[src/rtl/if_pkg.sv]
// Shared types and helpers for the instruction-fetch stage and its branch target buffer.
// The counter encoding is a 2-bit saturating predictor; the MSB is the predicted direction.
package if_pkg;

   typedef enum logic [1:0] {
      SNT = 2'b00,
      WNT = 2'b01,
      WT  = 2'b10,
      ST  = 2'b11
   } ctr_e;

   localparam logic [31:0] NOP             = 32'h0000_0013;
   localparam int          BTB_ENTRIES_DEF = 16;

   // Word-aligned PCs: bits [1:0] never take part in indexing or tagging.
   function automatic logic [31:0] btb_index(input logic [31:0] pc, input int idx_w);
      return (pc >> 2) & ((32'd1 << idx_w) - 32'd1);
   endfunction

   function automatic logic [31:0] btb_tag(input logic [31:0] pc, input int idx_w);
      return pc >> (idx_w + 2);
   endfunction

endpackage

[src/rtl/if_fetch_stage_btb.sv]
// Direct-mapped BTB with per-entry 2-bit saturating direction counters.
// Lookup is combinational; updates land at the edge and are seen by lookups the next cycle.
module btb_bht
   import if_pkg::*;
#(
   parameter  int BTB_ENTRIES = BTB_ENTRIES_DEF,
   localparam int IDX_W       = $clog2(BTB_ENTRIES),
   localparam int TAG_W       = 30 - IDX_W
) (
   input  logic        i_clk,
   input  logic        i_reset,
   input  logic [31:0] i_lkp_pc,
   output logic        o_pred_taken,
   output logic [31:0] o_pred_target,
   input  logic        i_upd_en,
   input  logic [31:0] i_upd_pc,
   input  logic        i_upd_taken,
   input  logic [31:0] i_upd_target
);

   logic [BTB_ENTRIES-1:0] valid_q;
   ctr_e                   ctr_q    [BTB_ENTRIES];
   logic [TAG_W-1:0]       tag_q    [BTB_ENTRIES];
   logic [31:0]            target_q [BTB_ENTRIES];

   logic [IDX_W-1:0] l_idx;
   logic [IDX_W-1:0] u_idx;
   logic [TAG_W-1:0] l_tag;
   logic [TAG_W-1:0] u_tag;
   logic [1:0]       l_ctr;
   logic             u_hit;

   assign l_idx = IDX_W'(btb_index(i_lkp_pc, IDX_W));
   assign l_tag = TAG_W'(btb_tag(i_lkp_pc, IDX_W));
   assign u_idx = IDX_W'(btb_index(i_upd_pc, IDX_W));
   assign u_tag = TAG_W'(btb_tag(i_upd_pc, IDX_W));

   // valid gates first so uninitialised tag/target never leak into the prediction.
   assign l_ctr         = ctr_q[l_idx];
   assign o_pred_taken  = valid_q[l_idx] && (tag_q[l_idx] == l_tag) && l_ctr[1];
   assign o_pred_target = target_q[l_idx];
   assign u_hit         = valid_q[u_idx] && (tag_q[u_idx] == u_tag);

   always_ff @(posedge i_clk or posedge i_reset) begin
      if (i_reset) begin
         valid_q <= '0;
         for (int i = 0; i < BTB_ENTRIES; i++) begin
            ctr_q[i] <= WNT;
         end
      end else if (i_upd_en) begin
         if (u_hit) begin
            if (i_upd_taken) begin
               ctr_q[u_idx] <= (ctr_q[u_idx] == ST) ? ST : ctr_e'(ctr_q[u_idx] + 2'd1);
            end else begin
               ctr_q[u_idx] <= (ctr_q[u_idx] == SNT) ? SNT : ctr_e'(ctr_q[u_idx] - 2'd1);
            end
         end else if (i_upd_taken) begin
            valid_q[u_idx] <= 1'b1;
            ctr_q[u_idx]   <= WT;
         end
      end
   end

   // On a taken hit the tag is rewritten with its own value, so no hit check is needed here.
   always_ff @(posedge i_clk) begin
      if (i_upd_en && i_upd_taken) begin
         tag_q[u_idx]    <= u_tag;
         target_q[u_idx] <= i_upd_target;
      end
   end

endmodule

[src/rtl/if_fetch_stage.sv]
// Instruction-fetch stage: fetch PC register, next-PC selection and BTB-based prediction.
// Outputs describe the current pc_q and are captured by the IF/ID register at the edge.
module if_fetch_stage
   import if_pkg::*;
#(
   parameter logic [31:0] RESET_PC    = 32'h0000_0000,
   parameter int          BTB_ENTRIES = BTB_ENTRIES_DEF
) (
   input  logic        i_clk,
   input  logic        i_reset,
   input  logic        i_stall,
   input  logic        i_redirect,
   input  logic [31:0] i_redirect_pc,
   input  logic        i_upd_en,
   input  logic [31:0] i_upd_pc,
   input  logic        i_upd_taken,
   input  logic [31:0] i_upd_target,
   output logic [31:0] o_imem_addr,
   input  logic [31:0] i_imem_rdata,
   output logic [31:0] o_pc,
   output logic [31:0] o_instr,
   output logic        o_pred_taken
);

   logic [31:0] pc_q;
   logic [31:0] pc_d;
   logic        pred_taken;
   logic [31:0] pred_target;

   btb_bht #(
      .BTB_ENTRIES (BTB_ENTRIES)
   ) u_btb (
      .i_clk         (i_clk),
      .i_reset       (i_reset),
      .i_lkp_pc      (pc_q),
      .o_pred_taken  (pred_taken),
      .o_pred_target (pred_target),
      .i_upd_en      (i_upd_en),
      .i_upd_pc      (i_upd_pc),
      .i_upd_taken   (i_upd_taken),
      .i_upd_target  (i_upd_target)
   );

   // Redirect beats stall: the controller flushes IF/ID in the same cycle.
   always_comb begin
      pc_d = pc_q + 32'd4;
      if (i_redirect) begin
         pc_d = i_redirect_pc & ~32'd3;
      end else if (i_stall) begin
         pc_d = pc_q;
      end else if (pred_taken) begin
         pc_d = pred_target & ~32'd3;
      end
   end

   always_ff @(posedge i_clk or posedge i_reset) begin
      if (i_reset) begin
         pc_q <= RESET_PC;
      end else begin
         pc_q <= pc_d;
      end
   end

   assign o_imem_addr  = pc_q;
   assign o_pc         = pc_q;
   assign o_instr      = i_imem_rdata;
   assign o_pred_taken = pred_taken;

endmodule

[config.mk]
export PLATFORM = ihp-sg13g2
export DESIGN_NAME = if_fetch_stage
export DESIGN_NICKNAME = d
export VERILOG_FILES = /design/src/rtl/if_pkg.sv /design/src/rtl/if_fetch_stage_btb.sv /design/src/rtl/if_fetch_stage.sv
export SDC_FILE = /design/constraint.sdc
export NUM_CORES = 1
export LEC_CHECK = 0
export ABC_AREA = 1
export BUFFER_PORTS_ARGS = -buffer_cell sg13g2_buf_2
export CAP_MARGIN = 0
export CORE_ASPECT_RATIO = 0.75
export CORE_MARGIN = 20
export CORE_UTILIZATION = 45
export CTS_CLUSTER_SIZE = 6
export DETAILED_ROUTE_END_ITERATION = 12
export GPL_TIMING_DRIVEN = 0
export PLACE_DENSITY = 0.69
export SETUP_SLACK_MARGIN = 0.15
export SYNTH_ARGS = -nofsm -noshare
export SYNTH_HDL_FRONTEND = slang
export SYNTH_SLANG_ARGS = --single-unit
[constraint.sdc]
create_clock -name i_clk -period 2.85 [get_ports i_clk]
set_clock_uncertainty 0.15 [all_clocks]
set_input_delay 0.285 -clock i_clk [delete_from_list [all_inputs] [get_ports i_clk]]
set_output_delay 0.285 -clock i_clk [all_outputs]
set_load 0.01 [all_outputs]
### Yosys cells after proc, flatten, opt, wreduce, memory -nomap -nowiden

Memories as Yosys holds them, arrays and structs flattened.
Index checks and enable logic that the tools add are counted.

* memories: 2
* output and inout bits: 97
* memory bits (writable): 928
* register bits after elaboration: 80

* equal/unequal tests: 4
* bitwise operators: 7
* mux-type cells: 26
* reductions and logical operators: 10
* magnitude comparators: 6
* add/sub/neg operators: 3

Memories
* u_btb.target_q: depth 16, width 32, rd ports 1, clocked after Yosys merged registers in 0, wr ports 1, RTL line if_fetch_stage_btb.sv:24 `logic [31:0] target_q [BTB_ENTRIES];`
* u_btb.tag_q: depth 16, width 26, rd ports 2, clocked after Yosys merged registers in 0, wr ports 1, RTL line if_fetch_stage_btb.sv:23 `logic [TAG_W-1:0] tag_q [BTB_ENTRIES];`

Operators by type and width (count)
* 2-to-1 mux 32 bit: 6
* bitwise mux 32 bit: 2
* == test 26 bit: 2
* adder 32 x 3 -> 32 bit, second input constant: 1
* bitwise OR 16 bit: 2
* bitwise AND 16 bit: 1
* binary-select mux 2 bit (select 4 bit): 2
* inverter 16 bit: 1
* 2-to-1 mux 2 bit: 7
* greater-or-equal comparator 5 bit, second input constant: 2
* less-than comparator 4 x 5 -> 1 bit, second input constant: 2
* inverter 4 -> 5 bit: 2
* binary-select mux 1 bit (select 4 bit): 2
* demux 2 bit (select 4 bit): 1
* logical AND 1 bit: 6
* less-than comparator 5 x 1 -> 1 bit, second input constant: 1
* 2-to-1 mux 1 bit: 5
* demux 1 bit (select 4 bit): 1
* greater-or-equal comparator 4 x 1 -> 1 bit, second input constant: 1
* AND reduction 3 bit: 1
* adder 2 x 1 -> 2 bit, second input constant: 1
* == test 2 bit, second input constant: 1
* zero test 2 bit: 1
* != test 2 x 1 -> 1 bit, second input constant: 1
* 4 further kinds: 4

### Longest topological paths before layout

Gate-level depths: netlist of the first run.

* depth in word-level cells: 9
* depth in mapped cells: 23
* mapped depth without buffers: 19

### Modules after synthesis

Synthesis of the first run repeated with hierarchy kept, for this count alone.

* cells, all modules: 7227
* area total of the unflattened synthesis: 101361.5 µm²

Modules (own cells, without submodules)
* btb_bht: area an instance 97363.4 µm², cells each 6900, seq. area each 47813.1 µm², instances 1
* if_fetch_stage: area an instance 3998.1 µm², cells each 327, seq. area each 1469.7 µm², instances 1

### Worst setup path after synthesis of the first run

Ideal clock, no wire load.

* path kind: reg-to-reg
* from: register pc_q[3], in the netlist o_imem_addr[3]
* to: register pc_q[30], in the netlist o_imem_addr[30]
* setup slack: 0.456 ns
* clock period less this slack: 2.394 ns
* stages on the path, launching flop included: 24
* data arrival time: 2.126 ns
* cell sequence: dfrbpq_1 > buf_8 > nand2_2 > buf_8 > nor2_2 > nand4_1 > buf_4 > nor3_2 > nand4_1 > buf_4 > nor3_2 > nand4_1 > buf_4 > nor3_2 > nand3_1 > nor3_2 > nand3_1 > buf_4 > nor3_2 > nor2b_1 > nand2_2 > nand2_2 > nand2_2 > nand2_2

* cells in the longest elaborated chain, start to end: 8

Ends and longest elaborated chain
* start, declared: RTL line if_fetch_stage.sv:25 `logic [31:0] pc_q;`
* start signal, assigned: RTL line if_fetch_stage.sv:60 `pc_q <= pc_d;`
* branches (longest 5 deep; another with memory (16 x 26 bit))
* 2-to-1 mux 32 bit (*): RTL line if_fetch_stage.sv:51 `end else if (pred_taken) begin`
* 2-to-1 mux 32 bit (*): RTL line if_fetch_stage.sv:49 `end else if (i_stall) begin`
* 2-to-1 mux 32 bit (*): RTL line if_fetch_stage.sv:47 `if (i_redirect) begin`

Every way passes the cells marked *. The select of a mux whose other input is x is not followed.
A chain may end at the register's enable or synchronous reset.

### Worst setup path after layout of the first run

* from: register pc_q[3], in the netlist o_imem_addr[3]
* to: register pc_q[6], in the netlist o_imem_addr[6]

The elaborated chain is that of the path after synthesis.

==> results of run 1 <==
==> area by class of cell <==
cell class,instances,share of cell area [%]
inverters,165,0.8676
diodes,1,0.004776
clock buffers,215,8.557
tie cells,900,5.731
repair buffers,860,9.055
plain buffers,572,5.050
flip-flops and latches,974,41.87
multi-input cells,3622,28.85
clock inverters,1,0.009552
==> synth_stat cells, drive strengths merged <==
| cell | number |
|---|---|
| and4 | 4 |
| nand3 | 138 |
| nand2b | 21 |
| or4 | 16 |
| and3 | 11 |
| or3 | 1 |
| inv | 165 |
| nand3b | 7 |
| nor3 | 18 |
| a22oi | 526 |
| tielo | 1 |
| nor4 | 29 |
| nor2 | 84 |
| nor2b | 65 |
| dfrbpq | 974 |
| a21oi | 299 |
| nand2 | 1240 |
| a21o | 17 |
| or2 | 1 |
| and2 | 9 |
| nand4 | 53 |
| tiehi | 1 |
| xnor2 | 21 |
| buf | 572 |
| o21ai | 995 |
| a221oi | 67 |
==> state kept, by name (all words and copies together), names as in the netlist <==
register and cells:
u_btb.target_q 480, u_btb.ctr_q 32, u_btb.valid_q 16, o_imem_addr 30
u_btb.tag_q 416
==> stage by stage <==
stage | instance area [µm²] | util (%)
2_1_floorplan | 91990 | -
4_1_cts | 112700 | 59.84
6_report | 114000 | 60.54
3_5_place_dp | 97140 | 51.60
5_1_grt | 114000 | 60.54
3_3_place_gp | 93670 | 49.76
==> logic make-up after synthesis <==
group / after synthesis / synth area share (%)
flip-flops: 974 / 55.84
XOR/XNOR: 21 / 0.3567
buffers and inverters: 737 / 6.311
AO/OA/AOI/OAI: 1904 / 21.81
AND/OR/NAND/NOR: 1697 / 15.67
other: 2 / 0.01699
==> power by group through the flow <==
stage	Sequential [mW]	Clock (mW)	Combinational, mW
floorplan	22.5	0	2.75
global placement	22.9	0	4.36
detailed placement	23.0	0	4.78
CTS	22.9	15.8	5.45
global route	23.1	16.3	6.10
finish	23.0	16.0	5.95
==> layer usage <==
layer	wire (µm)	GRT usage [%]
Metal5	27630	4.496
Metal4	51320	4.516
Metal3	172900	35.60
Metal2	122100	36.93
==> worst register-to-register path, stage by stage, from the launching register on <==
cell,delay (ns)
dfrbpq_2,0.19
buf_8,0.09
inv_1,0.05
nor2_2,0.08
buf_8,0.10
buf_1,0.08
buf_1,0.07
buf_1,0.18
a22oi_1,0.12
and3_1,0.09
nand2b_1,0.09
nor2_2,0.17
nor2_1,0.10
a21oi_1,0.10
nand3_1,0.15
nor4_2,0.16
nand3_1,0.16
nor2_1,0.10
buf_2,0.11
buf_2,0.09
buf_8,0.08
buf_16,0.07
inv_8,0.03
buf_16,0.07
buf_16,0.08
o21ai_1,0.12
o21ai_1,0.14
o21ai_1,0.14
==> worst paths after layout <==
check,slack (ns),from,to
setup / recovery,-0.47,o_imem_addr[3],o_imem_addr[6]
hold / removal,0.08,i_upd_pc[24],u_btb.tag_q[14][18]
setup reg to reg,-0.47,o_imem_addr[3],o_imem_addr[6]
hold reg to reg,0.14,u_btb.target_q[4][26],u_btb.target_q[4][26]
max in group asynchronous,1.14,i_reset,u_btb.ctr_q[22]
min in group asynchronous,0.22,i_reset,o_imem_addr[10]
==> layout by cell type (no fill, tap or decap), types with 16 or more instances in the layout <==
cell           instances
a21oi_1              276
a21oi_2               23
a221oi_1              67
a22oi_1              526
buf_1                745
buf_16               255
buf_2                334
buf_4                111
buf_8                126
dfrbpq_1             970
dlygate4sd3_1         76
inv_1                151
nand2_1             1205
nand2_2               35
nand2b_1              21
nand3_1              138
nand4_1               53
nor2_1                68
nor2_2                16
nor2b_1               54
o21ai_1              995
or4_1                 16
tiehi                896
xnor2_1               21
==> what timing repair did <==
item,4_1_cts,5_1_grt
setup buffers,86,35
pin swaps,75,74
setup endpoints to repair,851,403
hold buffers,76,0
resized for setup,737,129
endpoints found under the hold margin,237,0
==> results.cfg, run 1 <==
[status]
status = complete, but fails checks
violations = fanout limit, setup timing

[floorplanning]
start_util_pct = 45.40
taps = 0
fp.dieW_um = 543.2
io_pins = 231
die_h_um = 417.4
core_um2 = 188200
dieArea_um2 = 226800
std_cell_rows = 99

[synthesis]
synth_top_area_share_pct = 55.84
ys_types = 33
synthCells = 5335
synth_area_per_cell_um2 = 16.02
syn-cell-area_um2 = 85470
synth_top_area_cell = dfrbpq_1
synth.yosys.seq_area_share_pct = 55.84
yosys_warnings = 1
synth_area_leaders = dfrbpq_1 (56%), o21ai_1 (11%), nand2_1 (10%)
synth_seq_cells = 974

[timing]
setup_ws_ns = -0.4658
rsz0062_at_grt = true
relSlewSlack_pct = 73.14
tns_ns = -8.918
worst_pin_slew_ns = 0.6734
hold_viol = 0
finalMaxSlewViolations = 0
setup_viol = 35
fmax_mhz = 301.6
fin_crit_sh_pct = 116.3
holdWs_ns = 0.08469
final.min_clock_period_ns = 3.316
drv_fanout = 2

[clock_tree]
clock_path_buffers = 4
cts_tree = done
cts_num_sinks = 974
clockRootBuffer = buf_16
cts_made_buffers = 212
clk_pin_slew_ns = 0.02
htreeDepth = 5
insertion_delay_ns = 0.43

[setup_path]
crit_type = flop to flop
worst_r2r_path_depth = 27
max_stage_delay_ns = 0.19
critPathLaunchType = flop
path_buf_inv = 13
end_kind = flop
arrival_ns = 3.43
crit_fanout = 6
cp_top_family = buffers and inverters
cpMaxStageDelayCell = dfrbpq_2
required_ns = 2.97
cp.depth = 27

[global_route]
grt_pass1_wl_mm = 488.0
first_global_vias = 49880
grt_antenna_before_repair = 1
grtUsageTotal_pct = 20.40
overflow = 0
grt_max_degree = 17

[placed_design]
place_ws_ns = -2.115
io_buffers = 186
placedCellCount = 6896
dp_hpwl_mm = 289.9
gp_congestion = 0.6569

[power]
vdd_drop_max_uv = 13060
internal-power_mw = 34.83
power_frac_seq_pct = 51.1
pwr-share-clk_pct = 35.6
p_leak_nw = 5530
total_power_mw = 44.94
swShare_pct = 22.48
combPwrFrac_pct = 13.2
switching_power_mw = 10.10
powerDensity_nw_per_um2 = 394.3

[cells_and_area]
fill_cells = 9418
regArea_um2 = 47720
finalNetCount = 7441
multiInputGateArea_um2 = 32880
drive_gt1_share_pct = 13.12
finalNonFillerCells = 7310
syn2layout_area_growth_pct = 33.35

[route]
drtIter0Drc = 7125
totalWireLength_mm = 373.9
via_per_inst = 7.375
drc_errors = 0
postRouteAntennaNets = 0
dr.pass1.iters = 8
wl_per_cell_um = 51.15
via_count = 53910

[worst_hold_path]
hold_depth = 3
hold_class = primary input to flop

[run]
cap_viol_max_count = 0
No activity file was read; power rests on OpenSTA's default activity.
==> run 2: changes to the inputs <==
PLACE_DENSITY = 0.71   (was 0.69)
clock period = 2.7 ns   (was 2.85 ns; I/O delays follow)
==> results.cfg, run 2 (synthesized netlist as in run 1, its figures left out) <==
[global_route]
overflow = 0
first_global_vias = 49410
grt_pass1_wl_mm = 488.0
grt_max_degree = 17
grtUsageTotal_pct = 20.35
grt_antenna_before_repair = 1

[placed_design]
placedCellCount = 6897
gp_congestion = 0.6673
io_buffers = 186
place_ws_ns = -2.250
dp_hpwl_mm = 287.5

[floorplanning]
taps = 0
core_um2 = 188200
dieArea_um2 = 226800
start_util_pct = 45.40
die_h_um = 417.4
io_pins = 231
std_cell_rows = 99
fp.dieW_um = 543.2

[timing]
fmax_mhz = 302.6
setup_ws_ns = -0.6045
fin_crit_sh_pct = 122.4
drv_fanout = 1
worst_pin_slew_ns = 0.5395
finalMaxSlewViolations = 0
setup_viol = 54
relSlewSlack_pct = 78.48
final.min_clock_period_ns = 3.304
hold_viol = 0
rsz0062_at_grt = true

[clock_tree]
clk_pin_slew_ns = 0.02
cts_made_buffers = 212
cts_tree = done
clockRootBuffer = buf_16
cts_num_sinks = 974
htreeDepth = 5
clock_path_buffers = 4
insertion_delay_ns = 0.43

[cells_and_area]
drive_gt1_share_pct = 13.71
multiInputGateArea_um2 = 33020
final_common_cell = nand2_1
finalNetCount = 7455
regMostFlops = u_btb.target_q
largestRegisters = u_btb.target_q (480), u_btb.tag_q (416), u_btb.ctr_q (32)
fill_cells = 9253
regArea_um2 = 47730
fin_util_pct = 61.04
syn2layout_area_growth_pct = 34.45
mostFrequentLayoutCells = nand2_1 (1205), o21ai_1 (995), dfrbpq_1 (965), tiehi (896), buf_1 (739)
finalNonFillerCells = 7324
largest_reg_flops = 480

[route]
drc_errors = 0
totalWireLength_mm = 374.5
dr.pass1.iters = 6
postRouteAntennaNets = 0
wl_per_cell_um = 51.13
via_count = 54370
via_per_inst = 7.424
drtIter0Drc = 7577

[setup_path]
critPathLaunchType = flop
crit_fanout = 8
crit_type = flop to flop
required_ns = 2.83
end_kind = flop
arrival_ns = 3.43

[run]
cap_viol_max_count = 0

[power]
total_power_mw = 47.50
powerDensity_nw_per_um2 = 413.4
vdd_drop_max_uv = 39930
p_leak_nw = 5511

[status]
status = complete, but fails checks
violations = fanout limit, setup timing

[worst_hold_path]
hold_class = primary input to flop
[run 2: area by class of cell]
| type | count | area share (%) |
|---|---|---|
| diodes | 1 | 0.004737 |
| clock inverters | 1 | 0.009474 |
| plain buffers | 572 | 5.223 |
| inverters | 165 | 0.8668 |
| multi-input cells | 3622 | 28.74 |
| clock buffers | 215 | 8.487 |
| flip-flops and latches | 974 | 41.54 |
| repair buffers | 874 | 9.450 |
| tie cells | 900 | 5.684 |
[run 2: timing repair]
item                                    4_1_cts  5_1_grt
setup buffers                                92       40
gates cloned                                  0        0
endpoints found under the hold margin       249        1
hold buffers                                 77        1
resized for setup                           793      155
pin swaps                                    76       69
endpoints found under the setup margin      892      398
[run 2: where the power goes]
| part | internal (mW) | switching, mW | total (mW) |
|---|---|---|---|
| registers | 22.9 | 1.35 | 24.3 |
| logic | 2.31 | 4.03 | 6.33 |
| clock network | 11.6 | 5.32 | 16.9 |
[run 2: path summary, 6_finish.rpt]
check / from / to / slack (ns) / cells after the start
hold reg to reg: u_btb.target_q[13][7] / u_btb.target_q[13][7] / 0.14 / 2
setup / recovery: o_imem_addr[3] / o_imem_addr[6] / -0.60 / 24
hold / removal: i_redirect_pc[30] / o_imem_addr[30] / 0.07 / 5
min in group asynchronous: i_reset / u_btb.valid_q[6] / 0.18 / 3
max in group asynchronous: i_reset / u_btb.valid_q[0] / 1.19 / 6
setup reg to reg: o_imem_addr[3] / o_imem_addr[6] / -0.60 / 24
[run 2: metrics by stage]
| stage | hold slack, ns | area (µm²) | TNS [ns] |
|---|---|---|---|
| floorplan | 0.1158 | 91990 | 0 |
| global placement | 0.1258 | 93670 | -368.49 |
| detailed placement | 0.1291 | 97140 | -1015.88 |
| CTS | 0.004960 | 113300 | -6.445 |
| global route | 0.004971 | 114900 | -16.68 |
| finish | 0.07054 | 114900 | -16.45 |
[run 2: per-layer routing]
layer	up-vias	GRT usage, %	wire length [µm]
Metal3	5932	35.51	171500
Metal1	22480	-	-
Metal5	-	4.094	26790
Metal4	1276	4.573	53130
Metal2	24680	37.28	123100
[run 2: worst max-delay path: stages, from the launching register on]
cell and delay [ns]:
dfrbpq_2 0.19, buf_8 0.09, inv_1 0.05, nor2_2 0.07, buf_8 0.11, buf_2 0.17, buf_8 0.17, a21oi_1 0.09
a21oi_1 0.11, nand3_1 0.28, nand2_1 0.16, nand4_1 0.20, nor4_2 0.19, nand3_1 0.13, nor2_1 0.09, buf_2 0.12
buf_1 0.07, buf_2 0.08, buf_8 0.08, inv_8 0.03, buf_8 0.08, buf_16 0.09, o21ai_1 0.13, o21ai_1 0.11
o21ai_1 0.10
==> run 3: changes to the inputs <==
PLACE_DENSITY = 0.69   (was 0.71)
clock period = 4 ns   (was 2.7 ns; I/O delays follow)
==> results.cfg, run 3 (synthesized netlist as in run 1, its figures left out) <==
[route]
drtIter0Drc = 6877
dr.pass1.iters = 6
wl_per_cell_um = 51.08
drc_errors = 0
via_per_inst = 7.335
via_count = 52460
postRouteAntennaNets = 0
totalWireLength_mm = 365.3

[timing]
hold_viol = 0
setup_viol = 16
drv_fanout = 1
rsz0062_at_grt = true
final.min_clock_period_ns = 4.068
worst_pin_slew_ns = 0.6088
setup_ws_ns = -0.06768
fin_crit_sh_pct = 101.7
finalMaxSlewViolations = 0
fmax_mhz = 245.8
relSlewSlack_pct = 75.72

[cells_and_area]
finalNonFillerCells = 7152
largest_reg_flops = 480
finalNetCount = 7283
mostFrequentLayoutCells = nand2_1 (1230), o21ai_1 (995), dfrbpq_1 (973), tiehi (896), buf_1 (864)
final_common_cell = nand2_1
syn2layout_area_growth_pct = 26.30
largestRegisters = u_btb.target_q (480), u_btb.tag_q (416), u_btb.ctr_q (32)
fin_area_um2 = 107900
drive_gt1_share_pct = 8.754
regMostFlops = u_btb.target_q

[setup_path]
max_stage_delay_ns = 0.44
end_kind = flop
cp_common_cell = buf_1
crit_fanout = 8
arrival_ns = 4.20
critPathLaunchType = primary input
crit_type = primary input to flop
path_buf_inv = 10
cp_top_family = buffers and inverters
cpMaxStageDelayCell = buf_1
required_ns = 4.13
path_cells = buf_2 -> inv_1 -> nor2_1 -> inv_1 -> buf_1 -> buf_1 -> buf_1 -> buf_1 -> a21oi_1 -> nor4_1 -> xnor2_1 -> nor3_1 -> nand3b_1 -> nor2_1 -> nand2_2 -> nand2_1 -> nand2_1 -> buf_2 -> buf_4 -> buf_1 -> nor2b_1 -> nand2_1 -> o21ai_1

[global_route]
first_global_vias = 48860
grt_max_degree = 17
overflow = 0
grt_pass1_wl_mm = 479.6
grtUsageTotal_pct = 20.07
grt_antenna_before_repair = 0

[clock_tree]
clock_path_buffers = 4
htreeDepth = 5
insertion_delay_ns = 0.43
clockRootBuffer = buf_16
clk_pin_slew_ns = 0.02
cts_num_sinks = 974
cts_made_buffers = 212
cts_tree = done

[floorplanning]
start_util_pct = 45.40
std_cell_rows = 99
die_h_um = 417.4
dieArea_um2 = 226800
taps = 0
core_um2 = 188200
io_pins = 231
fp.dieW_um = 543.2

[placed_design]
dp_hpwl_mm = 289.9
gp_congestion = 0.6569
place_area_um2 = 97140
placedCellCount = 6896
io_buffers = 186

[run]
cap_viol_max_count = 0

[power]
pwr-share-clk_pct = 36.1
powerDensity_nw_per_um2 = 291.7
switching_power_mw = 7.013
power_frac_seq_pct = 52.0
p_leak_nw = 5699
swShare_pct = 22.27
combPwrFrac_pct = 11.9
vdd_drop_max_uv = 12140
internal-power_mw = 24.47

[status]
status = complete, but fails checks
violations = fanout limit, setup timing

[worst_hold_path]
hold_class = primary input to flop
[run 3: final cells by class]
type	count	area, µm²
clock inverters	1	10.89
fillers	10020	80300
repair buffers	702	6124
multi-input cells	3622	32390
flip-flops and latches	974	47720
inverters	165	909.0
clock buffers	215	9752
tie cells	900	6532
plain buffers	572	4503
diodes	1	5.443
[run 3: what timing repair did]
action	in CTS	in global routing
hold endpoints to repair	27	1
endpoints found under the setup margin	103	228
hold buffers	27	1
gates resized for setup	87	56
setup buffers	6	5
pin swaps	4	6
[run 3: power groups by stage]
stage          sequential (mW)  clock (mW)  combinational (mW)
2_1_floorplan             16.0           0                1.96
3_3_place_gp              16.3           0                3.11
3_5_place_dp              16.4           0                3.41
4_1_cts                   16.3        11.2                3.49
5_1_grt                   16.4        11.6                3.88
6_report                  16.4        11.4                3.75
[run 3: worst reg2reg max path: stages, from the launching register on]
cell and delay (ns):
dfrbpq_1 0.21, buf_8 0.11, inv_1 0.04, nor2_1 0.05
buf_2 0.18, buf_1 0.30, buf_4 0.27, buf_1 0.22
buf_2 0.25, nand2_1 0.09, nand4_1 0.06, nand3b_1 0.23
xnor2_1 0.17, nand2b_1 0.08, nor3_1 0.12, nand3_1 0.13
nor2_1 0.07, buf_1 0.11, inv_1 0.05, buf_2 0.13
buf_1 0.31, o21ai_1 0.23, o21ai_1 0.14, o21ai_1 0.13
[run 3: stage by stage]
| step | utilization, % | setup WS, ns | hold WS (ns) | TNS (ns) | power, mW |
|---|---|---|---|---|---|
| after floorplan | - | 1.546 | 0.1158 | 0 | 18.00 |
| after global placement | 49.76 | -0.1484 | 0.1263 | -0.8719 | 19.42 |
| after detailed placement | 51.60 | -0.9652 | 0.1300 | -101.35 | 19.77 |
| after CTS | 57.19 | 0.06230 | 0.004076 | 0 | 31.01 |
| after global routing | 57.34 | 0.05060 | 0.01073 | 0 | 31.91 |
| final | 57.34 | -0.06768 | 0.09044 | -0.6712 | 31.49 |
[run 3: worst paths after layout]
check,depth (start not counted),from,slack [ns],end
setup / recovery,23,i_upd_pc[5],-0.07,u_btb.ctr_q[0]
hold / removal,3,i_upd_pc[8],0.09,u_btb.tag_q[15][2]
setup reg to reg,23,o_imem_addr[3],0.01,o_imem_addr[6]
hold reg to reg,2,u_btb.target_q[12][22],0.14,u_btb.target_q[12][22]
max in group asynchronous,6,i_reset,2.18,u_btb.ctr_q[22]
min in group asynchronous,3,i_reset,0.34,o_imem_addr[10]
[run 3: layer usage]
| metal | track usage, % | wire, µm | part of all wire, % | vias to the layer above |
|---|---|---|---|---|
| Metal1 | - | - | - | 22100 |
| Metal2 | 36.44 | 121500 | 33 | 24110 |
| Metal3 | 35.86 | 172200 | 47 | 5049 |
| Metal4 | 3.748 | 45090 | 12 | 1208 |
| Metal5 | 4.049 | 26560 | 7.3 | - |
